--- src/rtl/residu_pkg.sv ---
// residu_pkg: state encoding, ITU saturation constants and default sizes shared by the residual filter.
package residu_pkg;
  typedef enum logic [2:0] {IDLE, LDA, MAC, WR, DONE} state_t;
  localparam logic [31:0] MAX_32 = 32'h7FFF_FFFF;
  localparam logic [31:0] MIN_32 = 32'h8000_0000;
  localparam logic [31:0] ROUND_K = 32'h0000_8000;
  localparam int M_DEF = 10;
  localparam int LG_DEF = 40;
  localparam int AW_DEF = 11;
endpackage

--- src/rtl/residu_filt_if.sv ---
// residu_filt_if: start/done handshake plus scratch-memory bus of residu_filt.
// The ovfl flag exists only when RESIDU_OVFL_EN is defined.
interface residu_filt_if #(parameter int AW = 11);
  logic start, done, memWriteEn;
  logic [AW-1:0] xAddr, aAddr, yAddr, memReadAddr, memWriteAddr;
  logic [31:0] memIn, memOut;
`ifdef RESIDU_OVFL_EN
  logic ovfl;
`endif
  modport master (
    output start, xAddr, aAddr, yAddr, memIn,
    input done, memReadAddr, memWriteAddr, memOut, memWriteEn
`ifdef RESIDU_OVFL_EN
    , ovfl
`endif
  );
  modport slave (
    input start, xAddr, aAddr, yAddr, memIn,
    output done, memReadAddr, memWriteAddr, memOut, memWriteEn
`ifdef RESIDU_OVFL_EN
    , ovfl
`endif
  );
endinterface

--- src/rtl/residu_mac.sv ---
// residu_mac: one saturating L_mult/L_mac accumulate step, followed by the round(L_shl(.,3)) output stage.
// With RESIDU_OVFL_EN, ovfl reports any saturation; output-stage saturation counts only on the last term.
module residu_mac import residu_pkg::*; (
  input logic [31:0] s,
  input logic [15:0] a,
  input logic [15:0] x,
  input logic first,
`ifdef RESIDU_OVFL_EN
  input logic last,
  output logic ovfl,
`endif
  output logic [31:0] nextS,
  output logic [15:0] y16
);
  logic signed [31:0] prod;
  logic [31:0] mult;
  logic [32:0] sum;
  logic [15:0] shHi, yUp;
  logic multOv, macOv, shOv, shR, rOv;
  always_comb begin
    prod = 32'($signed(a)) * 32'($signed(x));
    multOv = a == 16'h8000 && x == 16'h8000;
    mult = multOv ? MAX_32 : prod <<< 1;
    sum = {s[31], s} + {mult[31], mult};
    macOv = !first && sum[32] != sum[31];
    nextS = first ? mult : macOv ? (sum[32] ? MIN_32 : MAX_32) : sum[31:0];
    shOv = nextS[31:28] != {4{nextS[31]}};
    // only the upper half of the shifted value and its bit 15 matter for round
    shHi = shOv ? (nextS[31] ? MIN_32[31:16] : MAX_32[31:16]) : nextS[28:13];
    shR = shOv ? !nextS[31] : nextS[12];
    yUp = shHi + {15'b0, shR & ROUND_K[15]};
    rOv = !shHi[15] && yUp[15];
    y16 = rOv ? MAX_32[31:16] : yUp;
`ifdef RESIDU_OVFL_EN
    ovfl = multOv || macOv || (last && (shOv || rOv));
`endif
  end
endmodule

--- src/rtl/residu_filt.sv ---
// residu_filt: G.729 LPC residual y[n] = round(shl(sum a[j]*x[n-j], 3)) over a shared scratch memory.
// Defining RESIDU_OVFL_EN adds the sticky saturation flag bus.ovfl.
module residu_filt import residu_pkg::*; #(
  parameter int M = M_DEF,
  parameter int LG = LG_DEF,
  parameter int AW = AW_DEF
) (
  input logic clk,
  input logic reset,
  residu_filt_if.slave bus
);
  localparam int CW = $clog2(M + 2);
  localparam int NW = $clog2(LG);
  state_t state;
  logic [CW-1:0] cnt;
  logic [NW-1:0] n;
  logic [AW-1:0] xA, aA, yA, rdAddr, wrAddr;
  logic [31:0] acc, accNext, wrData;
  logic [15:0] aReg [M+1];
  logic [15:0] y16;
  logic wrEn, doneR;
  assign bus.memReadAddr = rdAddr;
  assign bus.memWriteAddr = wrAddr;
  assign bus.memOut = wrData;
  assign bus.memWriteEn = wrEn;
  assign bus.done = doneR;
`ifdef RESIDU_OVFL_EN
  logic ov, ovflR;
  assign bus.ovfl = ovflR;
  always_ff @(posedge clk or negedge reset)
    if (!reset) ovflR <= 1'b0;
    else if (state == IDLE && bus.start) ovflR <= 1'b0;
    else if (state == MAC && cnt != '0 && ov) ovflR <= 1'b1;
`endif
  // read data lags the issued address by one cycle, so the term for j arrives when cnt == j+1
  residu_mac uMac (
    .s(acc), .a(aReg[cnt - CW'(1)]), .x(bus.memIn[15:0]), .first(cnt == CW'(1)),
`ifdef RESIDU_OVFL_EN
    .last(cnt == CW'(M + 1)), .ovfl(ov),
`endif
    .nextS(accNext), .y16(y16)
  );
  always_ff @(posedge clk or negedge reset)
    if (!reset) begin
      state <= IDLE;
      cnt <= '0;
      n <= '0;
      xA <= '0;
      aA <= '0;
      yA <= '0;
      acc <= '0;
      rdAddr <= '0;
      wrAddr <= '0;
      wrData <= '0;
      wrEn <= 1'b0;
      doneR <= 1'b0;
      for (int i = 0; i <= M; i++) aReg[i] <= '0;
    end else begin
      case (state)
        IDLE: if (bus.start) begin
          state <= LDA;
          cnt <= '0;
          n <= '0;
          xA <= bus.xAddr;
          aA <= bus.aAddr;
          yA <= bus.yAddr;
          rdAddr <= bus.aAddr;
        end
        LDA: begin
          cnt <= cnt + CW'(1);
          if (cnt < CW'(M)) rdAddr <= aA + AW'(cnt) + AW'(1);
          if (cnt != '0) aReg[cnt - CW'(1)] <= bus.memIn[15:0];
          if (cnt == CW'(M + 1)) begin
            state <= MAC;
            cnt <= '0;
            rdAddr <= xA;
          end
        end
        MAC: begin
          cnt <= cnt + CW'(1);
          if (cnt < CW'(M)) rdAddr <= xA + AW'(n) - AW'(cnt) - AW'(1);
          if (cnt != '0) acc <= accNext;
          if (cnt == CW'(M + 1)) begin
            state <= WR;
            wrEn <= 1'b1;
            wrAddr <= yA + AW'(n);
            wrData <= {{16{y16[15]}}, y16};
          end
        end
        WR: begin
          wrEn <= 1'b0;
          cnt <= '0;
          if (n == NW'(LG - 1)) begin
            state <= DONE;
            doneR <= 1'b1;
          end else begin
            state <= MAC;
            n <= n + NW'(1);
            rdAddr <= xA + AW'(n) + AW'(1);
          end
        end
        DONE: begin
          doneR <= 1'b0;
          state <= IDLE;
        end
        default: state <= IDLE;
      endcase
    end
endmodule

--- src/flat_wrapper.sv ---
// flat-port wrapper written by rule: the top's interface ports become plain ports
module residu_filt_flat import residu_pkg::*;
#(
  parameter int M = M_DEF,
  parameter int LG = LG_DEF,
  parameter int AW = AW_DEF
)
  (clk, reset, bus_start, bus_xAddr, bus_aAddr, bus_yAddr, bus_memIn, bus_done, bus_memReadAddr, bus_memWriteAddr, bus_memOut, bus_memWriteEn);
  residu_filt_if #(.AW(AW)) bus_i ();
  input logic clk;
  input logic reset;
  input wire logic [$bits(bus_i.start)-1:0] bus_start;
  input wire logic [$bits(bus_i.xAddr)-1:0] bus_xAddr;
  input wire logic [$bits(bus_i.aAddr)-1:0] bus_aAddr;
  input wire logic [$bits(bus_i.yAddr)-1:0] bus_yAddr;
  input wire logic [$bits(bus_i.memIn)-1:0] bus_memIn;
  output wire logic [$bits(bus_i.done)-1:0] bus_done;
  output wire logic [$bits(bus_i.memReadAddr)-1:0] bus_memReadAddr;
  output wire logic [$bits(bus_i.memWriteAddr)-1:0] bus_memWriteAddr;
  output wire logic [$bits(bus_i.memOut)-1:0] bus_memOut;
  output wire logic [$bits(bus_i.memWriteEn)-1:0] bus_memWriteEn;
  assign bus_i.start = bus_start;
  assign bus_i.xAddr = bus_xAddr;
  assign bus_i.aAddr = bus_aAddr;
  assign bus_i.yAddr = bus_yAddr;
  assign bus_i.memIn = bus_memIn;
  assign bus_done = bus_i.done;
  assign bus_memReadAddr = bus_i.memReadAddr;
  assign bus_memWriteAddr = bus_i.memWriteAddr;
  assign bus_memOut = bus_i.memOut;
  assign bus_memWriteEn = bus_i.memWriteEn;
  residu_filt #(.M(M), .LG(LG), .AW(AW)) u_core (.clk(clk), .reset(reset), .bus(bus_i));
endmodule
--- config.mk ---
export PLATFORM = asap7
export DESIGN_NAME = residu_filt_flat
export DESIGN_NICKNAME = d
export VERILOG_FILES = /design/src/rtl/residu_pkg.sv /design/src/rtl/residu_filt_if.sv /design/src/rtl/residu_mac.sv /design/src/rtl/residu_filt.sv /design/src/flat_wrapper.sv
export SDC_FILE = /design/constraint.sdc
export NUM_CORES = 1
export LEC_CHECK = 0
export BUFFER_PORTS_ARGS = -buffer_cell BUFx2_ASAP7_75t_R
export CAP_MARGIN = 20
export CORE_MARGIN = 1
export CORE_UTILIZATION = 45
export CORNER = BC
export CTS_BUF_LIST = BUFx4_ASAP7_75t_R BUFx8_ASAP7_75t_R BUFx16f_ASAP7_75t_R
export CTS_CLUSTER_DIAMETER = 15
export DETAILED_ROUTE_END_ITERATION = 8
export GPL_TIMING_DRIVEN = 0
export HOLD_SLACK_MARGIN = 2.0
export SLEW_MARGIN = 30
export SYNTH_ARGS = -nofsm -noshare
export SYNTH_HDL_FRONTEND = slang
export SYNTH_SLANG_ARGS = --single-unit
--- constraint.sdc ---
# times in ps, capacitances in fF
create_clock -name clk -period 1370 [get_ports clk]
set_clock_uncertainty 10 [all_clocks]
set_input_delay 137 -clock clk [delete_from_list [all_inputs] [get_ports clk]]
set_output_delay 137 -clock clk [all_outputs]
set_load 3 [all_outputs]
==> impl_metrics.yaml, run 1 <==
outcome:
  status: "complete, no violations"
clock_network:
  cts-root-buf: "BUFx8"
  cts_buffers: 19
  h-tree-depth: 1
  insertion_delay_ps: 74
  cts_tree: "done"
  postCtsSetupBuffers: 0
  clkTransAtPathRegs_ps: 13
  cts_hold_buf: 0
  clock_path_buffers: 3
  cts_resized: 0
  cts.sinks: 294
timing:
  finalHoldViolCount: 0
  fmaxAchievable_mhz: 752
  fin_tns_setup_ps: 0
  setup_viol: 0
  max-slew-margin-rel_pct: 31.5
  drv_slew: 0
  finalCritPeriodShare_pct: 97.1
  rsz0062_at_grt: "false"
  tightestPinTransition_ps: 219
  min_period_ps: 1331
place:
  gp_congestion: 0.616
  io_buffers: 104
  hpwl_um: 9170
routing:
  drt_iter0_drc: 818
  wl_per_cell_um: 2.70
  vias: 33100
  dr.pass1.iters: 4
  ant_nets: 0
  drc: 0
  wl_um: 11600
  viasPerCell: 7.70
synthesis:
  yosys_warnings: 1
  synth.top_cell.area_share_pct: 24.9
  ys_ff_latch: 294
  synth_top_area_cell: "DFFASRHQNx1"
  synth_seq_area_share_pct: 24.9
  synthCells: 3566
  synthArstFlopShare_pct: 100
  synth_area_per_cell_um2: 0.126
  synth_most_common_cell: "INVx1"
  ys.flop_type: "DFFASRHQNx1"
  syn_area_um2: 448
  ys_top_cells_by_count: "513 x INVx1, 299 x AO21x1, 294 x DFFASRHQNx1"
  synth_area_leaders: "DFFASRHQNx1 25%, FAx1 11%, XNOR2x2 6.4%"
  synth_cell_types: 55
floorplan:
  die_w_um: 33.5
  row_count: 116
  initial_core_util_pct: 45.4
  die_area_um2: 1130
  die_y_um: 33.5
  ioPinCount: 124
  core-area_um2: 986
global_routing:
  grt_max_degree: 91
  grt_pass1_vias: 29200
  grt_overflow: 0
  grtUsageTotal_pct: 12.2
  grt_pass1_wl_um: 17300
worst_setup_path:
  path_class: "reg2reg"
  worstSetupEndpointType: "register"
  max_stage_delay_ps: 53
  crit_arrival_ps: 1376
  crit_top_cell: "OA21x2"
  crit_path_top_delay_cell: "DFFASRHQNx1"
  cp-startpoint: "u_core.cnt[1]"
  cp.required_ps: 1415
  reg2reg_from: "u_core.cnt[1]"
  path_buf_inv: 16
  cp_max_fo: 10
  critPathLaunchType: "register"
  cpLargestDelayFamily: "compound AO/OA/AOI/OAI gates"
finish:
  area_growth_pct: 8.66
  fin_nets: 4302
  drive_above_1_share_pct: 35.0
  n_antenna_cell: 0
min_path:
  worstHoldStart: "u_core.bus.memOut[11]"
  hp-class: "reg2reg"
flow_run:
  cap_violations: 0
==> registers in the layout, summed over array words and instances (netlist names), 4 cells and up <==
| signal | count |
|---|---|
| u_core.acc | 32 |
| u_core.xA | 11 |
| u_core.cnt | 4 |
| u_core.aReg | 176 |
| u_core.bus.memOut | 16 |
| u_core.yA | 11 |
| u_core.n | 6 |
| u_core.bus.memReadAddr | 11 |
| u_core.bus.memWriteAddr | 11 |
| u_core.aA | 11 |
==> final cells by class <==
| cell class | count | area, um^2 |
|---|---|---|
| Inverter | 516 | 22.6 |
| Clock inverter | 7 | 0.991 |
| Tap cell | 291 | 8.49 |
| Clock buffer | 27 | 6.84 |
| Multi-Input combinational cell | 2516 | 295 |
| Tie cell | 294 | 12.9 |
| Sequential cell | 294 | 111 |
| Buffer | 239 | 19.0 |
| Fill cell | 5451 | 499 |
| Timing Repair Buffer | 116 | 9.67 |
==> path summary, 6_finish.rpt <==
path,endpoint,slack (ps),cells after the start
max,u_core.bus.memOut[6],39,53
min,u_core.bus.memOut[11],28,1
max reg2reg,u_core.bus.memOut[6],39,53
min reg2reg,u_core.bus.memOut[11],28,1
max in group asynchronous,u_core.aReg[171],1051,5
min in group asynchronous,u_core.bus.memWriteAddr[6],71,2
==> layout by cell type, fill, tap and decap left out, drive strengths merged, types with 27 or more instances in the layout <==
cell type  instances
AOI21             35
AND3              91
NOR2             233
XNOR2            183
XOR2              63
AND2             283
NAND2            266
FA               238
INV              522
AO21             300
TIEHI            294
OA211            112
OR2               65
AND4              34
BUF              382
AOI22             27
OA21             170
DFFASRHQN        294
OR3               89
MAJ               70
OAI21             50
==> logic make-up after synthesis <==
group                      count (synthesis)  share of synthesized area [%]
other                                      1                        0.00977
AOI/OAI and AO/OA                        835                           21.2
and+or+nand+nor                         1127                           22.9
xor gates and xnor gates                 246                           8.82
adders and majority gates                308                           12.9
buffers and inverters                    755                           9.30
DFF                                      294                           24.9
==> layer usage <==
metal,vias up,global-route usage [%],wire length [um]
M2,19300,30.4,4430
M4,138,2.13,1130
M6,4,0,0
M3,1971,25.8,5850
M7,-,0,6
M1,11700,-,-
M5,6,1.17,167
==> per-stage QoR <==
step                      util (%)  hold slack, ps  area, um^2  cells  setup slack, ps
after detailed placement      48.5            28.5         478   4258             17.5
after global placement        48.3            28.2         477   4254             23.0
final                         49.4            28.2         487   4300             39.5
after CTS                     49.3            28.7         486   4292             16.7
after global routing          49.4            29.5         487   4300             1.57
after floorplan                  -            27.2         461   3859              169
==> worst register-to-register path: cells and delay by family (launching register included) <==
family | cells | stage delay (ps)
fa+ha+maj | 10 | 275
xor+xnor | 3 | 101
flops | 1 | 53
buf+inv | 16 | 355
simple gates | 7 | 140
compound gates | 17 | 383
Power of run 1 is not shown: default switching activity piles up to over one toggle a cycle in this logic, so the estimate is an artifact.
==> run 2: changes to the inputs <==
--- a/config.mk
+++ b/config.mk
@@ -12,9 +12,11 @@
 export CORNER = BC
 export CTS_BUF_LIST = BUFx4_ASAP7_75t_R BUFx8_ASAP7_75t_R BUFx16f_ASAP7_75t_R
 export CTS_CLUSTER_DIAMETER = 15
+export CTS_CLUSTER_SIZE = 28
 export DETAILED_ROUTE_END_ITERATION = 8
 export GPL_TIMING_DRIVEN = 0
 export HOLD_SLACK_MARGIN = 2.0
+export REMOVE_ABC_BUFFERS = 1
 export SLEW_MARGIN = 30
 export SYNTH_ARGS = -nofsm -noshare
 export SYNTH_HDL_FRONTEND = slang
==> impl_metrics.yaml, run 2 (same netlist as run 1, synthesis figures left out) <==
outcome:
  status: "complete, no violations"
floorplan:
  core-area_um2: 986
  die_area_um2: 1130
  die_w_um: 33.5
  row_count: 116
  ioPinCount: 124
  die_y_um: 33.5
  initial_core_util_pct: 45.4
finish:
  regMostFlops: "u_core.aReg"
  fin_nets: 4109
  postLayoutCellArea_um2: 473
  final_common_cell: "INVx1"
  largest_reg_flops: 176
  final_cell_mix: "512 x INVx1, 296 x AO21x1, 294 x DFFASRHQNx1, 294 x TIEHIx1, 282 x AND2x2"
  drive_above_1_share_pct: 31.7
  n_antenna_cell: 0
  area_growth_pct: 5.73
worst_setup_path:
  cp_max_fo: 27
  critPathLaunchType: "register"
  path_buf_inv: 5
  cp.required_ps: 1414
  crit_arrival_ps: 1371
  worstSetupEndpointType: "register"
  crit_cells: 42
  cpLargestDelayFamily: "compound AO/OA/AOI/OAI gates"
  max_stage_delay_ps: 78
  r2r_cells: 42
  crit_path_top_delay_cell: "DFFASRHQNx1"
  path_class: "reg2reg"
timing:
  finalHoldViolCount: 0
  fmaxAchievable_mhz: 754
  rsz0062_at_grt: "false"
  tightestPinTransition_ps: 205
  finalCritPeriodShare_pct: 96.8
  fin_ws_ps: 43.2
  setup_viol: 0
  max-slew-margin-rel_pct: 36.0
  drv_slew: 0
  min_period_ps: 1327
clock_network:
  cts-root-buf: "BUFx8"
  cts_tree: "done"
  h-tree-depth: 1
  cts.sinks: 294
  clock_path_buffers: 3
  clkTransAtPathRegs_ps: 17
  cts_buffers: 15
  insertion_delay_ps: 78
routing:
  drc: 0
  vias: 30800
  wl_per_cell_um: 2.34
  wl_um: 9580
  drt_iter0_drc: 773
  dr.pass1.iters: 4
  ant_nets: 0
  viasPerCell: 7.52
place:
  dpl_cell_area_um2: 466
  io_buffers: 107
  gp_congestion: 0.569
  dp_slack_ps: -130
  hpwl_um: 7010
global_routing:
  grtUsageTotal_pct: 10.2
  grt_max_degree: 86
  grt_pass1_wl_um: 15000
  grt_pass1_vias: 27900
  grt_overflow: 0
min_path:
  hold_path_depth: 1
  hp-class: "reg2reg"
flow_run:
  cap_violations: 0
run 2: cell count changes in the layout (fill, tap and decap cells not counted), moves of 3 or more:
cell,before,now
BUFx3,22,14
BUFx16f,20,17
BUFx10,0,19
INVx3,4,1
BUFx4,3,0
BUFx6f,12,20
AO21x1,299,296
BUFx4f,3,0
BUFx2,311,106
BUFx8,9,4
AO21x2,1,4
run 2: cell type report:
type	instances	area, um^2
Tap cell	291	8.49
Clock buffer	15	4.37
Multi-Input combinational cell	2517	295
Fill cell	5344	513
Tie cell	294	12.9
Sequential cell	294	111
Timing Repair Buffer	165	17.5
Clock inverter	5	1.17
Inverter	516	22.6
run 2: worst paths after layout:
path	start	end	slack, ps
min in group asynchronous	reset	u_core.xA[5]	53
max reg2reg	u_core.cnt[2]	u_core.bus.memOut[4]	43
max in group asynchronous	reset	u_core.aReg[14]	1168
min	u_core.bus.memWriteEn	u_core.bus.memWriteEn	28
min reg2reg	u_core.bus.memWriteEn	u_core.bus.memWriteEn	28
max	u_core.cnt[2]	u_core.bus.memOut[4]	43
run 2: worst register-to-register path: cells and delay by family (launching register included):
family | cells | stage delay [ps]
buffers and inverters | 5 | 108
adder cells (fa/ha/maj) | 10 | 282
AND/OR/NAND/NOR | 7 | 193
AO/OA/AOI/OAI | 16 | 479
flip-flops | 1 | 78
XOR/XNOR | 4 | 163
run 2: routing by layer:
metal / global-route usage, % / up-vias / wire length (um)
M3: 20.9 / 1471 / 4700
M2: 26.0 / 18000 / 3920
M4: 1.65 / 109 / 801
M1: - / 11300 / -
M5: 1.18 / 0 / 155
M6: 0 / 0 / 0
M7: 0 / - / 0
run 2: timing repair:
item                                    CTS  global route
gates cloned                              1             0
pin swaps                                 7             1
endpoints found under the setup margin   16            16
gates resized for setup                   5             3
hold buffers                              0             0
setup buffers                            12             2
run 2: stage by stage:
stage	utilization, %	TNS, ps	cells	hold WS [ps]
2_1_floorplan	-	-7980	3620	27.2
3_3_place_gp	46.4	-20482	4018	28.2
3_5_place_dp	47.2	-2032	4058	28.6
4_1_cts	47.9	0	4091	28.7
5_1_grt	48.0	0	4097	29.6
6_report	48.0	0	4097	28.3
Power of run 2 is left out for the same reason.
==> run 3: changes to the inputs <==
==> constraint.sdc (replaced) <==
# times in ps, capacitances in fF
create_clock -name clk -period 1370 [get_ports clk]
set_clock_uncertainty 10 [all_clocks]
set_input_delay 68.5 -clock clk [delete_from_list [all_inputs] [get_ports clk]]
set_output_delay 68.5 -clock clk [all_outputs]
set_load 3 [all_outputs]
==> impl_metrics.yaml, run 3 (same netlist as run 1, synthesis figures left out) <==
global_routing:
  grt_overflow: 0
  grt_busiest_layer: "M2"
  grt_pass1_wl_um: 15000
  grt_pass1_vias: 28100
  grt_max_degree: 86
  grtUsageTotal_pct: 10.2
  global_route.usage.m2_pct: 26.1
  grt.m4_usage_pct: 1.66
  use_m3_pct: 21.0
clock_network:
  clock_path_buffers: 3
  cts_tree: "done"
  h-tree-depth: 1
  cts_buffers: 15
  cts.sinks: 294
  clkTransAtPathRegs_ps: 23
  cts-root-buf: "BUFx8"
  insertion_delay_ps: 78
floorplan:
  row_count: 116
  core-area_um2: 986
  die_w_um: 33.5
  ioPinCount: 124
  die_area_um2: 1130
  initial_core_util_pct: 45.4
  die_y_um: 33.5
timing:
  max-slew-margin-rel_pct: 36.2
  finalCritPeriodShare_pct: 96.7
  tightestPinTransition_ps: 204
  hold_slack_ps: 8.22
  finalHoldViolCount: 0
  rsz0062_at_grt: "false"
  fmaxAchievable_mhz: 755
  min_period_ps: 1325
  drv_slew: 0
  setup_viol: 0
finish:
  largest_reg_flops: 176
  n_antenna_cell: 0
  fin_cells: 4133
  drive_above_1_share_pct: 32.4
  fin_nets: 4145
  final_common_cell: "INVx1"
  regMostFlops: "u_core.aReg"
  area_growth_pct: 6.31
  postLayoutCellArea_um2: 476
  final_cell_mix: "512 x INVx1, 296 x AO21x1, 294 x DFFASRHQNx1, 294 x TIEHIx1, 282 x AND2x2"
worst_setup_path:
  crit_arrival_ps: 1369
  reg2reg_from: "u_core.cnt[2]"
  cp-startpoint: "u_core.cnt[2]"
  path_class: "reg2reg"
  critPathLaunchType: "register"
  worstSetupEndpointType: "register"
  cp.required_ps: 1414
  max_stage_delay_ps: 79
  cp_max_fo: 27
  crit_path_top_delay_cell: "DFFASRHQNx1"
routing:
  dr.pass1.iters: 6
  wl_um: 9600
  vias: 30900
  viasPerCell: 7.49
  drc: 0
  m3WireLength_um: 4720
  dr_wl_m4_um: 815
  drt_iter0_drc: 761
  wl_per_cell_um: 2.32
  wl_m2_um: 3920
  ant_nets: 0
flow_run:
  cap_violations: 0
place:
  dpl_cell_area_um2: 466
  hpwl_um: 7010
  dp_cells: 4058
  io_buffers: 107
  gp_congestion: 0.569
min_path:
  worstHoldStart: "bus_xAddr[2]"
  hp-class: "in2reg"
outcome:
  status: "complete, no violations"
run 3: per-stage QoR:
step | setup WS, ps | TNS [ps] | utilization, %
after CTS | 10.8 | 0 | 48.2
final | 45.2 | 0 | 48.3
after global placement | -545 | -20482 | 46.4
after floorplan | -276 | -7980 | -
after detailed placement | -130 | -2032 | 47.2
after global routing | 3.78 | 0 | 48.3
run 3: critical path, delay by kind of cell (launching register included):
kind | cells | cell delay (ps)
buffers and inverters | 5 | 106
xor gates and xnor gates | 4 | 160
DFF | 1 | 79
adders and majority gates | 10 | 279
AOI/OAI and AO/OA | 16 | 451
and+or+nand+nor | 7 | 173
run 3: path summary, 6_finish.rpt:
check                                       end  slack, ps  depth (start not counted)
max in group asynchronous       u_core.aReg[14]       1222                          4
min in group asynchronous           u_core.n[5]         16                          3
setup reg to reg           u_core.bus.memOut[4]         45                         42
setup / recovery           u_core.bus.memOut[4]         45                         42
hold reg to reg            u_core.bus.memOut[5]         28                          1
hold / removal                     u_core.xA[2]          8                          3
run 3: area by class of cell:
| type | instances | area (um^2) |
|---|---|---|
| Multi-Input combinational cell | 2517 | 295 |
| Clock inverter | 5 | 1.17 |
| Sequential cell | 294 | 111 |
| Fill cell | 5353 | 510 |
| Inverter | 516 | 22.6 |
| Tap cell | 291 | 8.49 |
| Tie cell | 294 | 12.9 |
| Timing Repair Buffer | 201 | 20.1 |
| Clock buffer | 15 | 4.37 |
run 3: layer usage:
| layer | vias to the layer above | share of wire (%) |
|---|---|---|
| M1 | 11400 | - |
| M2 | 18000 | 41 |
| M5 | 0 | 1.6 |
| M3 | 1484 | 49 |
| M7 | - | 0 |
| M6 | 0 | 0 |
| M4 | 97 | 8.5 |
run 3: timing repair:
item	4_1_cts	5_1_grt
cloned	1	0
hold buffers	36	0
setup buffers	12	2
endpoints found under the setup margin	16	16
endpoints found under the hold margin	77	0
pin swaps	7	1
gates resized for setup	5	3
Power of run 3 is left out for the same reason.
